Note: the PDK is modified. The flow below ran on ASAP7 with modified .lib files, in which the cells' delays, pin capacitances and power were randomly rescaled. The results are therefore not those of the original ASAP7. The other PDK files (.lef, .gds, wire RC) are unchanged.

File: src/rtl/ps2_host_tx.sv
// ps2_host_tx: PS/2 host-to-device byte transmitter driving open-collector clock/data through output enables.
module ps2_host_tx #(
  parameter int INHIBIT_CYCLES = 3000,
  parameter int REQ_CYCLES     = 250,
  parameter int TIMEOUT_CYCLES = 375000
) (
  input  logic       CLK_25MHZ,
  input  logic       RESET,
  input  logic       PS2_CLK_IN,
  input  logic       PS2_DATA_IN,
  output logic       PS2_CLK_OE,
  output logic       PS2_DATA_OE,
  input  logic       TX_VALID,
  input  logic [7:0] TX_DATA,
  output logic       TX_READY,
  output logic       TX_DONE,
  output logic       TX_ERROR
);
  localparam int MAX_IR = (INHIBIT_CYCLES > REQ_CYCLES) ? INHIBIT_CYCLES : REQ_CYCLES;
  localparam int MAX_C  = (TIMEOUT_CYCLES > MAX_IR) ? TIMEOUT_CYCLES : MAX_IR;
  localparam int W      = $clog2(MAX_C + 1);
  typedef enum logic [2:0] {IDLE, INHIBIT, REQ, SEND, ACK, WAIT_IDLE} state_t;
  state_t       state_q, state_d;
  logic [W-1:0] cnt_q, cnt_d;
  logic [3:0]   bc_q, bc_d;
  logic [9:0]   sh_q, sh_d;
  logic [1:0]   ck_sync_q, dt_sync_q;
  logic         ck_prev_q;
  logic         clk_oe_q, clk_oe_d, data_oe_q, data_oe_d;
  logic         done_q, done_d, err_q, err_d;
  logic         fall, tmo;
  assign fall        = ck_prev_q & ~ck_sync_q[1];
  assign tmo         = (state_q inside {SEND, ACK, WAIT_IDLE}) && (cnt_q == W'(TIMEOUT_CYCLES - 1));
  assign PS2_CLK_OE  = clk_oe_q;
  assign PS2_DATA_OE = data_oe_q;
  assign TX_READY    = (state_q == IDLE);
  assign TX_DONE     = done_q;
  assign TX_ERROR    = err_q;
  always_ff @(posedge CLK_25MHZ or posedge RESET) begin
    if (RESET) begin
      state_q   <= IDLE;
      cnt_q     <= '0;
      bc_q      <= '0;
      sh_q      <= '0;
      ck_sync_q <= 2'b11;
      dt_sync_q <= 2'b11;
      ck_prev_q <= 1'b1;
      clk_oe_q  <= 1'b0;
      data_oe_q <= 1'b0;
      done_q    <= 1'b0;
      err_q     <= 1'b0;
    end else begin
      state_q   <= state_d;
      cnt_q     <= cnt_d;
      bc_q      <= bc_d;
      sh_q      <= sh_d;
      ck_sync_q <= {ck_sync_q[0], PS2_CLK_IN};
      dt_sync_q <= {dt_sync_q[0], PS2_DATA_IN};
      ck_prev_q <= ck_sync_q[1];
      clk_oe_q  <= clk_oe_d;
      data_oe_q <= data_oe_d;
      done_q    <= done_d;
      err_q     <= err_d;
    end
  end
  // A timeout overrides whatever the line is doing in the same cycle.
  always_comb begin
    state_d = state_q;
    if (tmo) state_d = IDLE;
    else case (state_q)
      IDLE:      state_d = TX_VALID ? INHIBIT : IDLE;
      INHIBIT:   state_d = (cnt_q == W'(INHIBIT_CYCLES - 1)) ? REQ : INHIBIT;
      REQ:       state_d = (cnt_q == W'(REQ_CYCLES - 1)) ? SEND : REQ;
      SEND:      state_d = (fall && bc_q == 4'd9) ? ACK : SEND;
      ACK:       state_d = fall ? (dt_sync_q[1] ? IDLE : WAIT_IDLE) : ACK;
      WAIT_IDLE: state_d = (ck_sync_q[1] && dt_sync_q[1]) ? IDLE : WAIT_IDLE;
      default:   state_d = IDLE;
    endcase
  end
  // The counter keeps running from SEND through ACK and WAIT_IDLE so it bounds the whole exchange.
  always_comb begin
    cnt_d     = (state_d == IDLE || (state_d != state_q && !(state_d inside {ACK, WAIT_IDLE}))) ? '0 : cnt_q + 1'b1;
    bc_d      = (state_q == SEND) ? bc_q + {3'b000, fall} : 4'd0;
    sh_d      = (state_q == IDLE && TX_VALID) ? {1'b1, ~^TX_DATA, TX_DATA} :
                (state_q == SEND && fall) ? {1'b0, sh_q[9:1]} : sh_q;
    clk_oe_d  = state_d inside {INHIBIT, REQ};
    data_oe_d = (state_d == REQ) ||
                (state_d == SEND && (state_q != SEND || (fall ? !sh_q[0] : data_oe_q)));
    done_d    = !tmo && state_q == WAIT_IDLE && state_d == IDLE;
    err_d     = tmo || (state_q == ACK && state_d == IDLE);
  end
endmodule

File: config.mk
export PLATFORM = asap7
export DESIGN_NAME = ps2_host_tx
export DESIGN_NICKNAME = d
export VERILOG_FILES = /design/src/rtl/ps2_host_tx.sv
export SDC_FILE = /design/constraint.sdc
export NUM_CORES = 1
export LEC_CHECK = 0
export BC_NLDM_LIB_FILES = /design/modified/asap7sc7p5t_AO_RVT_FF_nldm_211120.lib /design/modified/asap7sc7p5t_INVBUF_RVT_FF_nldm_220122.lib /design/modified/asap7sc7p5t_OA_RVT_FF_nldm_211120.lib /design/modified/asap7sc7p5t_SIMPLE_RVT_FF_nldm_211120.lib /design/modified/asap7sc7p5t_SEQ_RVT_FF_nldm_220123.lib
export BUFFER_PORTS_ARGS = -buffer_cell BUFx2_ASAP7_75t_R
export CAP_MARGIN = 40
export CORE_ASPECT_RATIO = 2
export CORE_UTILIZATION = 60
export CORNER = BC
export DETAILED_ROUTE_END_ITERATION = 10
export PLACE_DENSITY = 0.78
export RECOVER_POWER = 25
export SLEW_MARGIN = 20
export SYNTH_ARGS = -nofsm -noshare
export SYNTH_HDL_FRONTEND = slang
export SYNTH_SLANG_ARGS = --single-unit
export TNS_END_PERCENT = 100
File: constraint.sdc
# times in ps, capacitances in fF
create_clock -name CLK_25MHZ -period 510 [get_ports CLK_25MHZ]
set_clock_uncertainty 20 [all_clocks]
set_input_delay 25.5 -clock CLK_25MHZ [delete_from_list [all_inputs] [get_ports CLK_25MHZ]]
set_output_delay 25.5 -clock CLK_25MHZ [all_outputs]
set_load 0.5 [all_outputs]
File: asap7_excerpts/config.mk
# From asap7/config.mk (excerpt)
# A value set with ?= is a default, which the design's own settings replace.
export DONT_USE_CELLS          = *x1p*_ASAP7* *xp*_ASAP7*
export DONT_USE_CELLS          += SDF* ICG*
export IO_PLACER_H             ?= M4
export IO_PLACER_V             ?= M5
export MIN_ROUTING_LAYER       ?= M2
export MIN_CLK_ROUTING_LAYER   ?= M4
export MAX_ROUTING_LAYER       ?= M7
File: asap7_excerpts/tech.lef
# From asap7/lef/asap7_tech_1x_201209.lef (excerpt)
LAYER M2
  TYPE ROUTING ;
  DIRECTION HORIZONTAL ;
  WIDTH 0.018 ;
  PITCH 0.045 0.036 ;
END M2
LAYER M3
  TYPE ROUTING ;
  DIRECTION VERTICAL ;
  PITCH 0.036 ;
  WIDTH 0.018 ;
END M3
LAYER M4
  TYPE ROUTING ;
  DIRECTION HORIZONTAL ;
  PITCH 0.048 ;
  WIDTH 0.024 ;
END M4
LAYER M5
  TYPE ROUTING ;
  DIRECTION VERTICAL ;
  PITCH 0.048 ;
  WIDTH 0.024 ;
END M5
LAYER M6
  TYPE ROUTING ;
  DIRECTION HORIZONTAL ;
  PITCH 0.064 ;
  WIDTH 0.032 ;
END M6
LAYER M7
  TYPE ROUTING ;
  DIRECTION VERTICAL ;
  PITCH 0.064 ;
  WIDTH 0.032 ;
  TYPE ROUTING ;
  DIRECTION VERTICAL ;
END M7
# From asap7/lef/asap7sc7p5t_28_R_1x_220121a.lef (excerpt)
SITE asap7sc7p5t
  CLASS CORE ;
  SIZE 0.054 BY 0.270 ;
END asap7sc7p5t
File: asap7_excerpts/setRC.tcl
# From asap7/setRC.tcl (excerpt)
# kohm/um and fF/um, for estimates until the routed wires are extracted.
set_layer_rc -layer M2 -resistance 4.62311E-02 -capacitance 1.84542E-01
set_layer_rc -layer M3 -resistance 3.63251E-02 -capacitance 1.53955E-01
set_layer_rc -layer M4 -resistance 2.03083E-02 -capacitance 1.89434E-01
set_layer_rc -layer M5 -resistance 1.93005E-02 -capacitance 1.71593E-01
set_layer_rc -layer M6 -resistance 1.18619E-02 -capacitance 1.76146E-01
set_layer_rc -layer M7 -resistance 1.25311E-02 -capacitance 1.47030E-01
set_wire_rc -signal -resistance 3.23151E-02 -capacitance 1.73323E-01
set_wire_rc -clock -resistance 5.13971E-02 -capacitance 1.44549E-01
File: asap7_excerpts/modified/cells.lib
/* modified .lib (not the original values) */
/* Excerpt of the modified library that the flow read. It holds, for a selection of cell families,
   the type with the most instances after synthesis of the first run. Some cells of the worst setup
   path after layout of the first run are included. Delay tables are given for some arcs of that
   path, cut to the rows and columns near its slews and loads. The other tables are samples, cut to
   their first index points. All files have the units and conditions of the first. Everything else
   is left out. */
/* /design/modified/asap7sc7p5t_AO_RVT_FF_nldm_211120.lib (modified) */
library (asap7sc7p5t_AO_RVT_FF_nldm_211120) {
  delay_model : table_lookup;
  capacitive_load_unit (1,ff);
  leakage_power_unit : "1pW";
  time_unit : "1ps";
  voltage_unit : "1V";
  input_threshold_pct_fall : 50;
  input_threshold_pct_rise : 50;
  nom_voltage : 0.77;
  output_threshold_pct_fall : 50;
  output_threshold_pct_rise : 50;
  slew_lower_threshold_pct_fall : 10;
  slew_lower_threshold_pct_rise : 10;
  slew_upper_threshold_pct_fall : 90;
  slew_upper_threshold_pct_rise : 90;
  lu_table_template (delay_template_7x7_x1) {
    variable_1 : input_net_transition;
    variable_2 : total_output_net_capacitance;
  }
  cell (AOI21x1_ASAP7_75t_R) {
    area : 0.11664;
    leakage_power () {
      value : 47.6676;
    }
    pin (Y) {
      direction : output;
      function : "(!A1 * !B) + (!A2 * !B)";
      max_capacitance : 23.04;
      timing () {
        related_pin : "A1";
        timing_sense : negative_unate;
        timing_type : combinational;
        cell_rise (delay_template_7x7_x1) {
          index_1 ("5, 10");
          index_2 ("0.36, 0.72, 1.44");
          values ( \
            "11.2201, 13.1682, 16.88", \
            "12.9877, 15.1534, 18.9295" \
          );
        }
      }
    }
    pin (A1) {
      direction : input;
      capacitance : 1.26459;
    }
    pin (A2) {
      direction : input;
      capacitance : 1.11157;
    }
    pin (B) {
      direction : input;
      capacitance : 1.26645;
    }
  }
}
/* /design/modified/asap7sc7p5t_INVBUF_RVT_FF_nldm_220122.lib (modified) */
library (asap7sc7p5t_INVBUF_RVT_FF_nldm_211120) {
  lu_table_template (delay_template_7x7_x1) {
    variable_1 : input_net_transition;
    variable_2 : total_output_net_capacitance;
  }
  cell (BUFx2_ASAP7_75t_R) {
    area : 0.0729;
    leakage_power () {
      value : 46.9684;
    }
    pin (Y) {
      direction : output;
      function : "A";
      max_capacitance : 92.16;
      timing () {
        related_pin : "A";
        timing_sense : positive_unate;
        timing_type : combinational;
        cell_rise (delay_template_7x7_x1) {
          index_1 ("5, 10, 20");
          index_2 ("1.44, 2.88, 5.76");
          values ( \
            "15.0146, 17.7206, 22.5189", \
            "16.8187, 19.5178, 24.319", \
            "20.016, 22.6982, 27.4873" \
          );
        }
      }
    }
    pin (A) {
      direction : input;
      capacitance : 0.628976;
    }
  }
  cell (INVx1_ASAP7_75t_R) {
    area : 0.04374;
    leakage_power () {
      value : 15.3296;
    }
    pin (Y) {
      direction : output;
      function : "!A";
      max_capacitance : 46.08;
      timing () {
        related_pin : "A";
        timing_sense : negative_unate;
        timing_type : combinational;
        cell_rise (delay_template_7x7_x1) {
          index_1 ("5, 10, 20");
          index_2 ("0.72, 1.44");
          values ( \
            "10.2961, 14.2111", \
            "13.2261, 17.5448", \
            "17.3727, 23.1092" \
          );
        }
      }
    }
    pin (A) {
      direction : input;
      capacitance : 0.690553;
    }
  }
}
/* /design/modified/asap7sc7p5t_OA_RVT_FF_nldm_211120.lib (modified) */
library (asap7sc7p5t_OA_RVT_FF_nldm_211120) {
  lu_table_template (delay_template_7x7_x1) {
    variable_1 : input_net_transition;
    variable_2 : total_output_net_capacitance;
  }
  cell (OA211x2_ASAP7_75t_R) {
    area : 0.11664;
    leakage_power () {
      value : 99.9817;
    }
    pin (Y) {
      direction : output;
      function : "(A1 * B * C) + (A2 * B * C)";
      max_capacitance : 92.16;
      timing () {
        related_pin : "A1";
        timing_sense : positive_unate;
        timing_type : combinational;
        cell_rise (delay_template_7x7_x1) {
          index_1 ("5, 10");
          index_2 ("1.44, 2.88, 5.76");
          values ( \
            "21.6821, 24.9127, 30.2485", \
            "23.2721, 26.3956, 31.757" \
          );
        }
      }
    }
    pin (A1) {
      direction : input;
      capacitance : 0.470814;
    }
    pin (A2) {
      direction : input;
      capacitance : 0.496265;
    }
    pin (B) {
      direction : input;
      capacitance : 0.380205;
    }
    pin (C) {
      direction : input;
      capacitance : 0.389117;
    }
  }
}
/* /design/modified/asap7sc7p5t_SIMPLE_RVT_FF_nldm_211120.lib (modified) */
library (asap7sc7p5t_SIMPLE_RVT_FF_nldm_250407) {
  lu_table_template (delay_template_7x7) {
    variable_1 : input_net_transition;
    variable_2 : total_output_net_capacitance;
  }
  power_lut_template (power_template_7x7) {
    variable_1 : input_transition_time;
    variable_2 : total_output_net_capacitance;
  }
  cell (AND2x4_ASAP7_75t_R) {
    area : 0.1458;
    pin (Y) {
      direction : output;
      function : "(A * B)";
      max_capacitance : 184.32;
      timing () {
        related_pin : "B";
        timing_sense : positive_unate;
        timing_type : combinational;
        cell_rise (delay_template_7x7) {
          index_1 ("10, 20");
          index_2 ("2.88, 5.76, 11.52");
          values ( \
            "22.7943, 26.4576, 32.8016", \
            "26.5842, 30.2692, 36.6111" \
          );
        }
      }
    }
    pin (A) {
      direction : input;
      capacitance : 1.37651;
    }
    pin (B) {
      direction : input;
      capacitance : 1.32651;
    }
  }
  cell (AND3x1_ASAP7_75t_R) {
    area : 0.08748;
    cell_leakage_power : 59.3237;
    leakage_power () {
      value : 59.3237;
    }
    pin (Y) {
      direction : output;
      function : "(A * B * C)";
      max_capacitance : 46.08;
      internal_power () {
        related_pin : "C";
        rise_power (power_template_7x7) {
          index_1 ("5, 10, 20");
          index_2 ("0.72, 1.44, 2.88");
          values ( \
            "0.31867, 0.327324, 0.337767", \
            "0.309273, 0.317834, 0.32831", \
            "0.300555, 0.306156, 0.315487" \
          );
        }
      }
    }
    pin (A) {
      direction : input;
      capacitance : 0.797053;
    }
    pin (B) {
      direction : input;
      capacitance : 0.747185;
    }
    pin (C) {
      direction : input;
      capacitance : 0.787409;
    }
  }
  cell (NAND2x1_ASAP7_75t_R) {
    area : 0.08748;
    cell_leakage_power : 57.688;
    leakage_power () {
      value : 57.688;
    }
    pin (Y) {
      direction : output;
      function : "(!A) + (!B)";
      max_capacitance : 46.08;
      timing () {
        related_pin : "A";
        timing_sense : negative_unate;
        timing_type : combinational;
        cell_rise (delay_template_7x7) {
          index_1 ("5, 10");
          index_2 ("0.72, 1.44");
          values ( \
            "8.37534, 10.5378", \
            "10.1455, 12.3209" \
          );
        }
      }
      internal_power () {
        related_pin : "B";
        rise_power (power_template_7x7) {
          index_1 ("5, 10, 20");
          index_2 ("0.72, 1.44, 2.88");
          values ( \
            "0.202014, 0.220866, 0.238116", \
            "0.184248, 0.200605, 0.21963", \
            "0.177968, 0.187753, 0.20088" \
          );
        }
      }
    }
    pin (A) {
      direction : input;
      capacitance : 1.17609;
    }
    pin (B) {
      direction : input;
      capacitance : 1.1778;
    }
  }
  cell (NOR2x1_ASAP7_75t_R) {
    area : 0.08748;
    cell_leakage_power : 24.7714;
    leakage_power () {
      value : 24.7714;
    }
    pin (Y) {
      direction : output;
      function : "(!A * !B)";
      max_capacitance : 46.08;
      timing () {
        related_pin : "A";
        timing_sense : negative_unate;
        timing_type : combinational;
        cell_rise (delay_template_7x7) {
          index_1 ("5, 10");
          index_2 ("0.72, 1.44, 2.88");
          values ( \
            "8.71783, 11.145, 15.8923", \
            "10.2837, 12.7884, 17.5594" \
          );
        }
      }
    }
    pin (A) {
      direction : input;
      capacitance : 0.893341;
    }
    pin (B) {
      direction : input;
      capacitance : 0.905436;
    }
  }
  cell (OR3x1_ASAP7_75t_R) {
    area : 0.08748;
    cell_leakage_power : 40.7718;
    leakage_power () {
      value : 40.7718;
    }
    pin (Y) {
      direction : output;
      function : "(A) + (B) + (C)";
      max_capacitance : 46.08;
    }
    pin (A) {
      direction : input;
      capacitance : 0.732138;
    }
    pin (B) {
      direction : input;
      capacitance : 0.686769;
    }
    pin (C) {
      direction : input;
      capacitance : 0.72382;
    }
  }
  cell (OR3x2_ASAP7_75t_R) {
    area : 0.10206;
    pin (Y) {
      direction : output;
      function : "(A) + (B) + (C)";
      max_capacitance : 92.16;
      timing () {
        related_pin : "C";
        timing_sense : positive_unate;
        timing_type : combinational;
        cell_fall (delay_template_7x7) {
          index_1 ("20, 40, 80, 160");
          index_2 ("1.44, 2.88, 5.76");
          values ( \
            "41.6154, 46.1039, 53.375", \
            "46.1663, 50.7501, 58.1247", \
            "53.2752, 57.9898, 65.5555", \
            "64.9865, 69.9688, 77.9854" \
          );
        }
      }
    }
    pin (A) {
      direction : input;
      capacitance : 0.73312;
    }
    pin (B) {
      direction : input;
      capacitance : 0.68671;
    }
    pin (C) {
      direction : input;
      capacitance : 0.720617;
    }
  }
  cell (OR4x2_ASAP7_75t_R) {
    area : 0.11664;
    pin (Y) {
      direction : output;
      function : "(A) + (B) + (C) + (D)";
      max_capacitance : 92.16;
      timing () {
        related_pin : "D";
        timing_sense : positive_unate;
        timing_type : combinational;
        cell_fall (delay_template_7x7) {
          index_1 ("20, 40");
          index_2 ("2.88, 5.76");
          values ( \
            "57.2173, 65.2929", \
            "61.2723, 69.3557" \
          );
        }
      }
    }
    pin (A) {
      direction : input;
      capacitance : 0.735787;
    }
    pin (B) {
      direction : input;
      capacitance : 0.687646;
    }
    pin (C) {
      direction : input;
      capacitance : 0.685085;
    }
    pin (D) {
      direction : input;
      capacitance : 0.705281;
    }
  }
  cell (OR5x1_ASAP7_75t_R) {
    area : 0.11664;
    pin (Y) {
      direction : output;
      function : "(A) + (B) + (C) + (D) + (E)";
      max_capacitance : 46.08;
      timing () {
        related_pin : "E";
        timing_sense : positive_unate;
        timing_type : combinational;
        cell_fall (delay_template_7x7) {
          index_1 ("20, 40, 80");
          index_2 ("2.88, 5.76");
          values ( \
            "64.8699, 77.9319", \
            "68.5625, 81.6731", \
            "73.59, 86.8873" \
          );
        }
      }
    }
    pin (A) {
      direction : input;
      capacitance : 0.635421;
    }
    pin (B) {
      direction : input;
      capacitance : 0.585175;
    }
    pin (C) {
      direction : input;
      capacitance : 0.582931;
    }
    pin (D) {
      direction : input;
      capacitance : 0.583386;
    }
    pin (E) {
      direction : input;
      capacitance : 0.629047;
    }
  }
  cell (TIEHIx1_ASAP7_75t_R) {
    area : 0.04374;
    cell_leakage_power : 0.761064;
    leakage_power () {
      value : 0.761064;
    }
    pin (H) {
      direction : output;
      function : "1";
    }
  }
  cell (XNOR2x2_ASAP7_75t_R) {
    area : 0.16038;
    cell_leakage_power : 134.298;
    leakage_power () {
      value : 134.298;
    }
    pin (Y) {
      direction : output;
      function : "(A * B) + (!A * !B)";
      max_capacitance : 92.16;
    }
    pin (A) {
      direction : input;
      capacitance : 0.909082;
    }
    pin (B) {
      direction : input;
      capacitance : 0.852046;
    }
  }
  cell (XOR2x2_ASAP7_75t_R) {
    area : 0.16038;
    pin (Y) {
      direction : output;
      function : "(A * !B) + (!A * B)";
      max_capacitance : 92.16;
      timing () {
        related_pin : "B";
        timing_sense : non_unate;
        timing_type : combinational;
        cell_rise (delay_template_7x7) {
          index_1 ("10, 20, 40");
          index_2 ("1.44, 2.88");
          values ( \
            "48.245, 53.2338", \
            "53.8694, 58.8538", \
            "62.2841, 67.2463" \
          );
        }
      }
    }
    pin (A) {
      direction : input;
      capacitance : 0.836494;
    }
    pin (B) {
      direction : input;
      capacitance : 0.908662;
    }
  }
}
/* /design/modified/asap7sc7p5t_SEQ_RVT_FF_nldm_220123.lib (modified) */
library (asap7sc7p5t_SEQ_RVT_FF_nldm_220123) {
  lu_table_template (delay_template_7x7) {
    variable_1 : input_net_transition;
    variable_2 : total_output_net_capacitance;
  }
  power_lut_template (passive_power_template_7x1) {
    variable_1 : input_transition_time;
  }
  cell (DFFASRHQNx1_ASAP7_75t_R) {
    area : 0.37908;
    leakage_power () {
      value : 81.9885;
    }
    pin (QN) {
      direction : output;
      function : "IQN";
      max_capacitance : 46.08;
      timing () {
        related_pin : "CLK";
        timing_sense : non_unate;
        timing_type : rising_edge;
        cell_fall (delay_template_7x7) {
          index_1 ("20, 40");
          index_2 ("2.88, 5.76");
          values ( \
            "54.165, 64.3738", \
            "58.5509, 68.7679" \
          );
        }
      }
    }
    pin (CLK) {
      direction : input;
      capacitance : 0.457868;
      internal_power () {
        when : "(!D * !RESETN * !SETN * !QN)";
        rise_power (passive_power_template_7x1) {
          index_1 ("5, 10, 20");
          values ( \
            "0.464955, 0.458227, 0.451711" \
          );
        }
      }
    }
    pin (D) {
      direction : input;
      capacitance : 0.56732;
    }
    pin (RESETN) {
      direction : input;
      capacitance : 0.730647;
    }
    pin (SETN) {
      direction : input;
      capacitance : 1.05966;
    }
    ff (IQN,IQNN) {
      clear : "!SETN";
      clocked_on : "CLK";
      next_state : "!D";
      preset : "!RESETN";
    }
  }
}
(results with the modified .lib)
### Word-level counts from Yosys, hierarchy flattened

Cells that the tools add are included.

| word-level totals | value |
|---|---|
| flip-flop bits (word level) | 45 |
| bits in latches | 0 |
| memory bits (writable) | 0 |
| bits in read-only memories | 0 |
| output and inout bits | 5 |
| word-level logic and storage cells | 69 |
| memories kept | 0 |

| operators by class | value |
|---|---|
| add/subtract/negate cells | 2 |
| multipliers | 0 |
| divide/modulo/power cells | 0 |
| $lt $le $gt $ge | 0 |
| equal/unequal tests | 16 |
| shift operators | 0 |
| mux-type cells | 14 |
| bitwise operators | 2 |
| reduce and logical (&&, ||, !) cells | 24 |

Operators with widths:

| kind | count |
|---|---|
| $mux 10 | 2 |
| $add 19x1->19 const B | 1 |
| $eq 19x12->1 const B | 1 |
| $eq 19x19->1 const B | 1 |
| $eq 19x8->1 const B | 1 |
| $mux 19 | 1 |
| $pmux 3 s6 | 1 |
| $mux 3 | 5 |
| $eq 3x2->1 const B | 4 |
| $eq 3x3->1 const B | 4 |
| $logic_and 1x1->1 | 10 |
| $reduce_xnor 8->1 | 1 |
| $eq 3x1->1 const B | 2 |
| $logic_not 3->1 | 2 |
| $reduce_bool 2->1 | 3 |
| $add 4x1->4 | 1 |
| $eq 4x4->1 const B | 1 |
| $logic_or 1x1->1 | 4 |
| $mux 4 | 1 |
| $logic_not 1->1 | 3 |
| $mux 1 | 3 |
| $ne 3x2->1 const B | 1 |
| $ne 3x3->1 | 1 |
| $reduce_bool 3->1 | 1 |
| 3 further kinds | 3 |

### Longest topological paths before layout

Gate-level depths: netlist of the first run.

| logic depth | value |
|---|---|
| depth in word-level cells | 12 |
| depth in mapped cells | 9 |
| mapped depth without buffers | 7 |

### Worst setup path after synthesis of the first run

Ideal clock, no wire load.

| timing | value |
|---|---|
| kind | reg-to-reg |
| start | register cnt_q[3] |
| end | register cnt_q[17] |
| arrival | 431.9 ps |
| required time | 474.3 ps |
| slack | 42.5 ps |
| stages on the path, launching flop included | 8 |
| clock period less this slack | 467.5 ps |
| cell sequence | DFFASRHQNx1 -> OR5x1 -> OR5x1 -> OR3x2 -> OR3x2 -> OR4x2 -> XOR2x2 -> AND2x4 |

| between the ends | value |
|---|---|
| longest elaborated chain between the ends | 10 |
| elaborated cells on any way between the ends | 18 |

Ends and longest elaborated chain:

| item | RTL line | source |
|---|---|---|
| start, declared | 24 | `logic [W-1:0] cnt_q, cnt_d;` |
| start signal, assigned | 54 | `cnt_q <= cnt_d;` |
| $eq 19x8->1 or $eq 19x12->1 (tied branches) | 73, 72 |  |
| $mux 1 or $mux 2 (tied branches) | 73, 72 |  |
| $pmux 3 s6 | 70 | `else case (state_q)` |
| $mux 3 | 69 | `if (tmo) state_d = IDLE;` |
| $eq 3x3->1 | 82 | `cnt_d = (state_d == IDLE \|\| (state_d != state_q && !(state_d inside {ACK, WAIT_IDLE}))) ? '0 : cnt_q + 1'b1;` |
| $reduce_bool 2->1 | 82 |  |
| $logic_not 1->1 | 82 |  |
| $logic_and 1x1->1 | 82 |  |
| $logic_or 1x1->1 | 82 |  |
| $mux 19 * | 82 |  |
| net cnt_d[17] | 24 |  |

The timed path passes the listed nets; every way through them passes the cells marked *.
A chain may end at the register's enable or synchronous reset.

### Final worst setup path of the first run

| timing | value |
|---|---|
| start | register cnt_q[4] |
| end | register cnt_q[17] |

Same word-level chain as after synthesis.

### Use of the excerpt's cells after synthesis of the first run

Cells by type:

| library cell | count | total area (um2) |
|---|---|---|
| DFFASRHQNx1 | 45 | 17.059 |
| INVx1 | 27 | 1.181 |
| AND3x1 | 21 | 1.837 |
| NAND2x1 | 18 | 1.575 |
| OA211x2 | 12 | 1.400 |
| AOI21x1 | 10 | 1.166 |
| XNOR2x2 | 9 | 1.443 |
| OR3x1 | 9 | 0.787 |
| XOR2x2 | 6 | 0.962 |
| BUFx2 | 5 | 0.364 |
| NOR2x1 | 4 | 0.350 |
| OR5x1 | 3 | 0.350 |
| OR3x2 | 2 | 0.204 |
| AND2x4 | 1 | 0.146 |
| OR4x2 | 1 | 0.117 |
| TIEHIx1 | 1 | 0.044 |
| types not in the excerpt (15) | 58 | 6.240 |
| all cells | 232 | 35.225 |

### Slew, load and delay along the final worst setup path of the first run

Extracted parasitics: loads include the wires, and delays are computed at the effective capacitance, not at the whole load.

| launch | value |
|---|---|
| kind | reg-to-reg |
| launch clock arrival | 48.6 ps |

Arc by arc:

| library cell | timing arc | transitions | wire delay to the input (ps) | input transition (ps) | load capacitance (fF) | arc delay (ps) |
|---|---|---|---|---|---|---|
| DFFASRHQNx1 | CLK -> QN | rise -> fall | 0.0 | 31.9 | 3.65 | 59.3 |
| OR5x1 | E -> Y | fall -> fall | 0.4 | 33.6 | 4.07 | 72.5 |
| OR5x1 | E -> Y | fall -> fall | 0.6 | 45.9 | 4.01 | 74.2 |
| OR3x2 | C -> Y | fall -> fall | 0.5 | 45.7 | 3.48 | 53.2 |
| OR3x2 | C -> Y | fall -> fall | 0.2 | 25.1 | 3.50 | 48.8 |
| OR4x2 | D -> Y | fall -> fall | 0.1 | 25.0 | 3.74 | 60.5 |
| XOR2x2 | B -> Y | fall -> rise | 0.2 | 29.1 | 1.41 | 57.6 |
| AND2x4 | B -> Y | rise -> rise | 0.1 | 18.0 | 0.63 | 22.9 |

| end of the path | value |
|---|---|
| arrival | 499.8 ps |
| required time | 524.3 ps |
| slack | 24.4 ps |

(results with the modified .lib)
==> run metrics, run 1 <==
Final Wtd Congestion=0.547; Via density=6.02; Synth Instances=232; Post-Syn Area=35.2 um2; yosys warns=1; Area Growth Syn to Fin=20.6%; via count=2383; setup bufs post-CTS=0; DIE HEIGHT=12.8 um; die area=95.2 um2; hold crit path type=in -> reg; Port Buf Inserts=17; Die W=7.42 um; total power=303 uW; Seq/Total Area, Yosys=0.484; Critical Path End Type=flop; H-Tree Depth=2; Cell Area, Placed=40.8 um2; gr usage total=0.0799; grt total ovfl=0; Final setup viols=0; DR WL/cell=1.49 um; CTS tree=built; clk root buf=BUFx2; first-pass GRT wire length=998 um; final core utilization=0.755; Worst R2R End=cnt_q[17]$_DFF_PP0_; Worst-Skew Late Latency=49 ps; slowest CP cell=OR5x1; fraction of layout cells with a size suffix above 1=0.327; main combinational cell family by area after synthesis=simple AND/OR/NAND/NOR gates; Max-slew headroom=0.508; top cell type's share of synthesized area=0.484; area leader, netlist=DFFASRHQNx1; CP top delay family=simple AND/OR/NAND/NOR gates; post-layout min period=486 ps; CP Launch Point=cnt_q[4]$_DFF_PP0_; Simple-Gate Fraction of Synth Area=0.248; total CTS buffers=5; maximum VDD drop=3.76 mV; initial core utilization=0.626; num rows=39; Mean Syn Cell Area=0.152 um2; Final Cell Area=42.5 um2; Cell Chain, Critical Path=OR5x1, OR5x1, OR3x2, OR3x2, OR4x2, XOR2x2, AND2x4; Worst-Margin Slew=157 ps; R2R Setup Slk=24 ps; final number of hold-violating endpoints=0; I/O Pins=18; DRC=0; Placeable Area=56.3 um2; CP startpoint kind=flop; Ant. Diodes=0; post-synthesis xor/xnor area fraction=0.0683; Detailed Routing Iterations Pass 1=3; Post-CTS Resized=0; Compound-Gate Fraction of Synth Area=0.150; outcome=completed; DRT iter0 DRCs=94; setup_tns=0 ps; register bit count reported by yosys=45; post-synth cell types=31; max cap viols=0; Worst EP required=524 ps; period utilization=0.952; unrepaired setup endpoints after global routing=false; crit-path max FO=4; Final HPWL DP=449 um; r2r startpoint=cnt_q[4]$_DFF_PP0_; Worst R2R Path Depth=7; Fin Hold WS=8.68 ps; Leakage=0.0140 uW; WL final=592 um; CTS sink count=45; Post-DRT Antenna Nets=0; crit path kind=reg -> reg; Final Net Count=331; CP endpoint=cnt_q[17]$_DFF_PP0_; Clock Tree Buf Depth=2; Slowest Stage Delay on Critical Path=74 ps; Pwr Density=7130 nW/um2; WP data arrival=500 ps; Synth area leaders=DFFASRHQNx1 (48%), AND3x1 (5.2%), NAND2x1 (4.5%); CP bufs+invs=0; number of global-route vias before repair=2305; pin count of the biggest net entering global routing=46; adder-cell share of the synthesized area=0; Final Max Slew Viols=0; Crit path depth=7; Hold Path Depth=5; clock slew at reported path FFs=32 ps; f_max=2060 MHz
tightest hold or removal path: cells and delay by family:
family                 cells  cell delay (ps)
buffers and inverters      2               29
AO/OA/AOI/OAI              2               31
AND/OR/NAND/NOR            1                9
cell usage after synthesis (all sizes together):
| cell type | n |
|---|---|
| DFFASRHQN | 45 |
| INV | 27 |
| AND3 | 21 |
| NAND2 | 18 |
| AND2 | 13 |
| OA211 | 12 |
| OR3 | 12 |
| AOI21 | 10 |
| XNOR2 | 9 |
| AO21 | 8 |
| OAI21 | 7 |
| AND4 | 6 |
| BUF | 6 |
| OR2 | 6 |
| XOR2 | 6 |
| OA21 | 5 |
| AND5 | 4 |
| NOR2 | 4 |
| OR5 | 3 |
| AOI211 | 2 |
| NAND3 | 2 |
| OR4 | 2 |
| AO211 | 1 |
| AO32 | 1 |
| NOR3 | 1 |
| TIEHI | 1 |
final cells by class:
| cell class | instances | area (um2) |
|---|---|---|
| flip-flops and latches | 45 | 17.1 |
| clock inverters | 2 | 0.131 |
| inverters | 27 | 1.18 |
| fillers | 288 | 13.8 |
| well taps | 78 | 2.27 |
| repair buffers | 41 | 3.08 |
| multi-input cells | 153 | 16.4 |
| tie cells | 45 | 1.97 |
| clock buffers | 5 | 0.365 |
per-stage QoR:
step,setup slack (ps),cells
2_1_floorplan,42.5,276
3_3_place_gp,39.1,372
3_5_place_dp,34.6,372
4_1_cts,27.9,396
5_1_grt,16.9,396
6_report,24.4,396
flip-flops by register name, summed over array words and instances, names as in the netlist:
signal	flops
TX_ERROR	1
ck_prev_q	1
cnt_q	19
sh_q	10
PS2_DATA_OE	1
TX_DONE	1
PS2_CLK_OE	1
state_q	3
dt_sync_q	2
bc_q	4
ck_sync_q	2
how the worst min path moves through the flow:
stage | from | endpoint
global route | TX_DATA[6] | sh_q[6]$_DFFE_PP0P_
finish | TX_DATA[1] | sh_q[1]$_DFFE_PP0P_
global placement | PS2_CLK_IN | ck_sync_q[0]$_DFF_PP1_
floorplan | PS2_CLK_IN | ck_sync_q[0]$_DFF_PP1_
detailed placement | PS2_DATA_IN | dt_sync_q[0]$_DFF_PP1_
CTS | TX_DATA[5] | sh_q[5]$_DFFE_PP0P_
cells by family after synthesis:
logic type / count (synthesis)
and+or+nand+nor: 92
xor gates and xnor gates: 15
DFF: 45
AOI/OAI and AO/OA: 46
buffers and inverters: 33
other: 1
placed cells by master, fill, tap and decap left out, types with 3 or more instances in the layout:
| cell | instances |
|---|---|
| OR3x1 | 9 |
| XOR2x2 | 6 |
| AND5x1 | 4 |
| INVx1 | 27 |
| AO21x1 | 8 |
| XNOR2x2 | 9 |
| BUFx2 | 40 |
| OAI21x1 | 7 |
| OR2x2 | 6 |
| OR5x1 | 3 |
| AND3x1 | 21 |
| OA21x2 | 5 |
| OA211x2 | 12 |
| AND4x1 | 6 |
| AOI21x1 | 10 |
| NAND2x1 | 18 |
| BUFx3 | 6 |
| NOR2x1 | 4 |
| AND2x2 | 12 |
| TIEHIx1 | 45 |
| DFFASRHQNx1 | 45 |
per-layer routing:
metal / vias to the layer above / track usage / wire (um)
M7: - / 0 / 0
M2: 1343 / 0.142 / 179
M6: 0 / 0 / 0
M5: 0 / 0.0250 / 15
M4: 16 / 0.0199 / 35
M1: 923 / - / -
M3: 101 / 0.196 / 362
where the power goes:
group	internal [uW]	switching [uW]	leakage [uW]
clock	17.3	40.0	0.000156
sequential	162	11.4	0.00213
combinational	36.5	35.6	0.0117
total	216	87.0	0.0140
what timing repair did:
item,CTS,global route
endpoints found under the setup margin,0,0
hold endpoints to repair,50,0
hold buffers,17,0
Note: power is estimated with default switching activity, not from simulation.
==> inputs of run 2 (changes only) <==
CTS_CLUSTER_SIZE = 25   (was default)
SLEW_MARGIN = 5   (was 20)
clock period = 593 ps   (was 510 ps; I/O delays follow)
(results with the modified .lib)
==> run 2 against run 1 <==
Effect of this change:
- die area unchanged
- sequential share of layout area increased by 0.46 points
- worst hold slack got worse by 5.3 ps
- sequential power is 10% lower
- largest cell class unchanged
- critical path depth did not move
==> run metrics, run 2 (synthesized netlist as in run 1, its figures left out) <==
clk root buf=BUFx2 (unchanged); routed wl M3=355 um (was 362 um); largest registers=cnt_q: 19 flops, sh_q: 10 flops, bc_q: 4 flops (unchanged); CP bufs+invs=0 (unchanged); final number of hold-violating endpoints=0 (unchanged); Worst-Skew Late Latency=48 ps (was 49 ps); Final Wtd Congestion=0.522 (was 0.547); CP startpoint kind=flop (unchanged); WL final=573 um (was 592 um); total CTS buffers=5 (unchanged); CTS tree=built (unchanged); max cap viols=0 (unchanged); Worst EP required=607 ps (was 524 ps); crit path kind=reg -> reg (unchanged); pin count of the biggest net entering global routing=46 (unchanged); H-Tree Depth=2 (unchanged); num rows=39 (unchanged); Final Max Slew Viols=0 (unchanged); via count=2287 (was 2383); Die W=7.42 um (unchanged); max reg flops=19 (unchanged); initial core utilization=0.626 (unchanged); maximum VDD drop=3.90 mV (was 3.76 mV); fraction of layout cells with a size suffix above 1=0.312 (was 0.327); Clock Tree Buf Depth=2 (unchanged); Final setup viols=0 (unchanged); P_sw=70.6 uW (was 87.0 uW); Clock power frac=0.215 (was 0.189); outcome=completed (unchanged); Reg power frac=0.600 (was 0.573); WP data arrival=504 ps (was 500 ps); post-layout min period=490 ps (was 486 ps); Max-slew headroom=0.502 (was 0.508); setup bufs post-CTS=0 (unchanged); number of global-route vias before repair=2281 (was 2305); Final Net Count=324 (was 331); wire length on M4=22 um (was 35 um); Area Growth Syn to Fin=19.2% (was 20.6%); clock slew at reported path FFs=29 ps (was 32 ps); setup_tns=0 ps (unchanged); DRT iter0 DRCs=43 (was 94); Via density=5.88 (was 6.02); combinational share of power=0.185 (was 0.238); internal power=188 uW (was 216 uW); period utilization=0.826 (was 0.952); Leakage=0.0138 uW (was 0.0140 uW); Ant. Diodes=0 (unchanged); Cell Chain, Critical Path=OR5x1, OR5x1, OR3x2, OR3x2, OR4x2, XOR2x2, AND2x4 (unchanged); I/O Pins=18 (unchanged); DRC=0 (unchanged); slowest CP cell=OR5x1 (unchanged); Worst-Margin Slew=159 ps (was 157 ps); unrepaired setup endpoints after global routing=false (unchanged); DR WL/cell=1.47 um (was 1.49 um); Slowest Stage Delay on Critical Path=73 ps (was 74 ps); Detailed Routing Iterations Pass 1=3 (unchanged); die area=95.2 um2 (unchanged); Port Buf Inserts=17 (unchanged); Critical Path End Type=flop (unchanged); gr usage total=0.0783 (was 0.0799); Biggest register=cnt_q (unchanged); Net Sw Frac=0.272 (was 0.287); Cell Area, Placed=40.3 um2 (was 40.8 um2); grt total ovfl=0 (unchanged); fillers=294 (was 288); Final HPWL DP=424 um (was 449 um); crit-path max FO=7 (was 4); Pwr Density=6170 nW/um2 (was 7130 nW/um2); DIE HEIGHT=12.8 um (unchanged); first-pass GRT wire length=979 um (was 998 um); Post-DRT Antenna Nets=0 (unchanged); CTS sink count=45 (unchanged); M2 Routed Length=177 um (was 179 um); Post-CTS Resized=0 (unchanged); f_max=2040 MHz (was 2060 MHz); Placeable Area=56.3 um2 (unchanged); Final Cell Area=42.0 um2 (was 42.5 um2); CP top delay family=simple AND/OR/NAND/NOR gates (unchanged); hold crit path type=in -> reg (unchanged); most frequent cells in the layout=DFFASRHQNx1 (45), TIEHIx1 (45), BUFx2 (40) (unchanged)
## run 2: metrics by stage
stage	power (uW)	util	std cells	hold WS (ps)	setup WS, ps
2_1_floorplan	200	-	276	-0.920	125
3_3_place_gp	203	0.715	366	12.0	112
3_5_place_dp	204	0.715	366	12.1	108
4_1_cts	259	0.744	387	0.0363	102
5_1_grt	266	0.746	389	0.665	89.6
6_report	259	0.746	389	3.36	103
## run 2: power groups by stage
stage | Sequential (uW) | Combinational [uW] | Clock (uW)
final | 155 | 47.8 | 55.8
after global routing | 156 | 50.3 | 59.1
after CTS | 155 | 47.5 | 56.5
after detailed placement | 159 | 45.0 | 0
after global placement | 158 | 44.9 | 0
after floorplan | 156 | 43.6 | 0
## run 2: final cells by class
type | count | area, um2 | area share
clock buffers | 7 | 0.612 | 0.0146
inverters | 27 | 1.18 | 0.0281
repair buffers | 34 | 2.48 | 0.0590
multi-input cells | 153 | 16.4 | 0.391
flip-flops and latches | 45 | 17.1 | 0.406
tie cells | 45 | 1.97 | 0.0469
well taps | 78 | 2.27 | 0.0541
## run 2: worst register-to-register path, stage by stage (launching register included)
cell and delay, ps:
DFFASRHQNx1 68, OR5x1 72, OR5x1 73, OR3x2 54
OR3x2 49, OR4x2 60, XOR2x2 58, AND2x4 23
## run 2: what timing repair did
| item | in CTS | in global routing |
|---|---|---|
| hold buffers | 14 | 2 |
| endpoints found under the hold margin | 20 | 2 |
| endpoints found under the setup margin | 0 | 0 |
## run 2: final timing paths
path | startpoint | end | slack (ps) | cells after the start
max reg2reg | cnt_q[0]$_DFF_PP0_ | cnt_q[17]$_DFF_PP0_ | 103 | 7
min | PS2_DATA_IN | dt_sync_q[0]$_DFF_PP1_ | 3 | 4
min in group asynchronous | RESET | PS2_CLK_OE$_DFF_PP0_ | 31 | 4
max | cnt_q[0]$_DFF_PP0_ | cnt_q[17]$_DFF_PP0_ | 103 | 7
min reg2reg | dt_sync_q[0]$_DFF_PP1_ | dt_sync_q[1]$_DFF_PP1_ | 19 | 1
max in group asynchronous | RESET | ck_prev_q$_DFF_PP1_ | 460 | 4
## run 2: metal layers
| layer | share of wire | track usage |
|---|---|---|
| M2 | 0.31 | 0.133 |
| M3 | 0.62 | 0.194 |
| M4 | 0.038 | 0.0207 |
| M5 | 0.030 | 0.0280 |
| M6 | 0 | 0 |
| M7 | 0 | 0 |
==> inputs of run 3 (changes only) <==
clock period = 490 ps   (was 593 ps; I/O delays follow)
(results with the modified .lib)
==> run 3 against run 2 <==
Effect of this change:
- clock power grew 28%
- non-clock buffer count grew 8
- clock-buffer cell count shrank 1
- worst hold slack gained 2.3 ps
- combinational power grew 56%
- global-route usage is essentially flat
- critical path type unchanged
- largest cell class unchanged
==> run metrics, run 3 (synthesized netlist as in run 1, its figures left out) <==
total CTS buffers=5 (unchanged); final core utilization=0.760 (was 0.746); post-layout min period=470 ps (was 490 ps); Die W=7.42 um (unchanged); outcome=completed (unchanged); M2 Routed Length=176 um (was 177 um); num rows=39 (unchanged); Clock Tree Buf Depth=2 (unchanged); total power=326 uW (was 259 uW); Biggest register=cnt_q (unchanged); fraction of layout cells with a size suffix above 1=0.331 (was 0.312); Worst R2R Path Depth=7 (unchanged); hold crit path type=in -> reg (unchanged); CTS sink count=45 (unchanged); most frequent cells in the layout=DFFASRHQNx1 (45), TIEHIx1 (45), BUFx2 (40) (unchanged); Post-DRT Antenna Nets=0 (unchanged); DR WL/cell=1.45 um (was 1.47 um); maximum VDD drop=4.49 mV (was 3.90 mV); r2r startpoint=cnt_q[4]$_DFF_PP0_ (was cnt_q[0]$_DFF_PP0_); I/O Pins=18 (unchanged); Placeable Area=56.3 um2 (unchanged); Worst-Skew Late Latency=49 ps (was 48 ps); wire length on M4=29 um (was 22 um); hold endpoint=sh_q[6]$_DFFE_PP0P_ (was dt_sync_q[0]$_DFF_PP1_); DRC=0 (unchanged); Worst-Margin Slew=154 ps (was 159 ps); routed wl M3=352 um (was 355 um); Slowest Stage Delay on Critical Path=72 ps (was 73 ps); Detailed Routing Iterations Pass 1=3 (unchanged); combinational share of power=0.228 (was 0.185); Reg power frac=0.552 (was 0.600); largest registers=cnt_q: 19 flops, sh_q: 10 flops, bc_q: 4 flops (unchanged); pin count of the biggest net entering global routing=46 (unchanged); H-Tree Depth=2 (unchanged); max cap viols=0 (unchanged); clock slew at reported path FFs=34 ps (was 29 ps); first-pass GRT wire length=986 um (was 979 um); WL final=577 um (was 573 um); DRT iter0 DRCs=56 (was 43); initial core utilization=0.626 (unchanged); f_max=2130 MHz (was 2040 MHz); crit-path max FO=4 (was 7); Hold Path Depth=5 (was 4); Ant. Diodes=0 (unchanged); grt total ovfl=0 (unchanged); setup bufs post-CTS=0 (unchanged); Via density=5.81 (was 5.88); via count=2313 (was 2287); Final Wtd Congestion=0.543 (was 0.522); Post-CTS Resized=0 (unchanged); Leakage=0.0142 uW (was 0.0138 uW); Clock power frac=0.220 (was 0.215); R2R Setup Slk=20 ps (was 103 ps); CP bufs+invs=0 (unchanged); Final Net Count=332 (was 324); clk root buf=BUFx2 (unchanged); Final setup viols=0 (unchanged); Max-slew headroom=0.519 (was 0.502); WP data arrival=485 ps (was 504 ps); Net Sw Frac=0.278 (was 0.272); Final HPWL DP=433 um (was 424 um); die area=95.2 um2 (unchanged); Port Buf Inserts=17 (unchanged); CP top delay family=simple AND/OR/NAND/NOR gates (unchanged); CTS tree=built (unchanged); setup_tns=0 ps (unchanged); Worst R2R End=cnt_q[17]$_DFF_PP0_ (unchanged); crit path kind=reg -> reg (unchanged); Pwr Density=7630 nW/um2 (was 6170 nW/um2); unrepaired setup endpoints after global routing=false (unchanged); slowest CP cell=OR5x1 (unchanged); Cell Chain, Critical Path=OR5x1, OR5x1, OR3x2, OR3x2, OR4x2, XOR2x2, AND2x4 (unchanged); number of global-route vias before repair=2297 (was 2281); period utilization=0.958 (was 0.826); Final Max Slew Viols=0 (unchanged); DIE HEIGHT=12.8 um (unchanged); Critical Path End Type=flop (unchanged); gr usage total=0.0786 (was 0.0783); Worst EP required=506 ps (was 607 ps); worst min-delay path startpoint=TX_DATA[6] (was PS2_DATA_IN); P_sw=90.7 uW (was 70.6 uW); final number of hold-violating endpoints=0 (unchanged); CP startpoint kind=flop (unchanged); max reg flops=19 (unchanged); CTS Hold Buffers Added=17 (was 14); internal power=236 uW (was 188 uW); Area Growth Syn to Fin=21.4% (was 19.2%)
run 3: per-stage QoR:
stage / setup WS [ps] / std cells / hold WS, ps / area [um2]
floorplan: 22.5 / 276 / -6.07 / 37.1
global placement: 31.9 / 373 / 6.79 / 40.9
detailed placement: 28.7 / 373 / 6.84 / 40.9
CTS: 21.3 / 398 / 5.17 / 42.8
global route: 12.6 / 398 / 4.53 / 42.8
finish: 20.4 / 398 / 5.65 / 42.8
run 3: final cells by class:
class                           instances  area, um2
Clock buffer                            6      0.539
Clock inverter                          2      0.146
Fill cell                             308       13.5
Inverter                               27       1.18
Multi-Input combinational cell        153       16.4
Sequential cell                        45       17.1
Tap cell                               78       2.27
Tie cell                               45       1.97
Timing Repair Buffer                   42       3.16
run 3: worst register-to-register path, stage delays in order (launching register included):
cell and delay [ps]:
DFFASRHQNx1 59, OR5x1 73, OR5x1 64, OR3x2 50
OR3x2 50, OR4x2 61, XOR2x2 58, AND2x4 23
run 3: layer usage:
metal  track usage  part of all wire  up-vias
M6               0                 0        0
M5          0.0331             0.033        0
M2           0.134              0.31     1284
M4          0.0131             0.050       19
M3           0.196              0.61       84
M1               -                 -      926
M7               0                 0        -
run 3: how the worst max path moves through the flow:
stage	slack [ps]	depth (start not counted)	startpoint	end
finish	20	7	cnt_q[4]$_DFF_PP0_	cnt_q[17]$_DFF_PP0_
global route	13	7	cnt_q[4]$_DFF_PP0_	cnt_q[17]$_DFF_PP0_
floorplan	22	7	cnt_q[3]$_DFF_PP0_	cnt_q[17]$_DFF_PP0_
detailed placement	29	7	cnt_q[4]$_DFF_PP0_	cnt_q[17]$_DFF_PP0_
CTS	21	7	cnt_q[4]$_DFF_PP0_	cnt_q[17]$_DFF_PP0_
global placement	32	7	cnt_q[4]$_DFF_PP0_	cnt_q[17]$_DFF_PP0_
run 3: power by group through the flow:
stage	Clock, uW	Combinational (uW)	Sequential, uW
6_report	71.7	74.4	180
5_1_grt	76.0	77.9	181
4_1_cts	72.9	74.6	180
3_5_place_dp	0	71.2	185
3_3_place_gp	0	70.7	185
2_1_floorplan	0	52.8	189
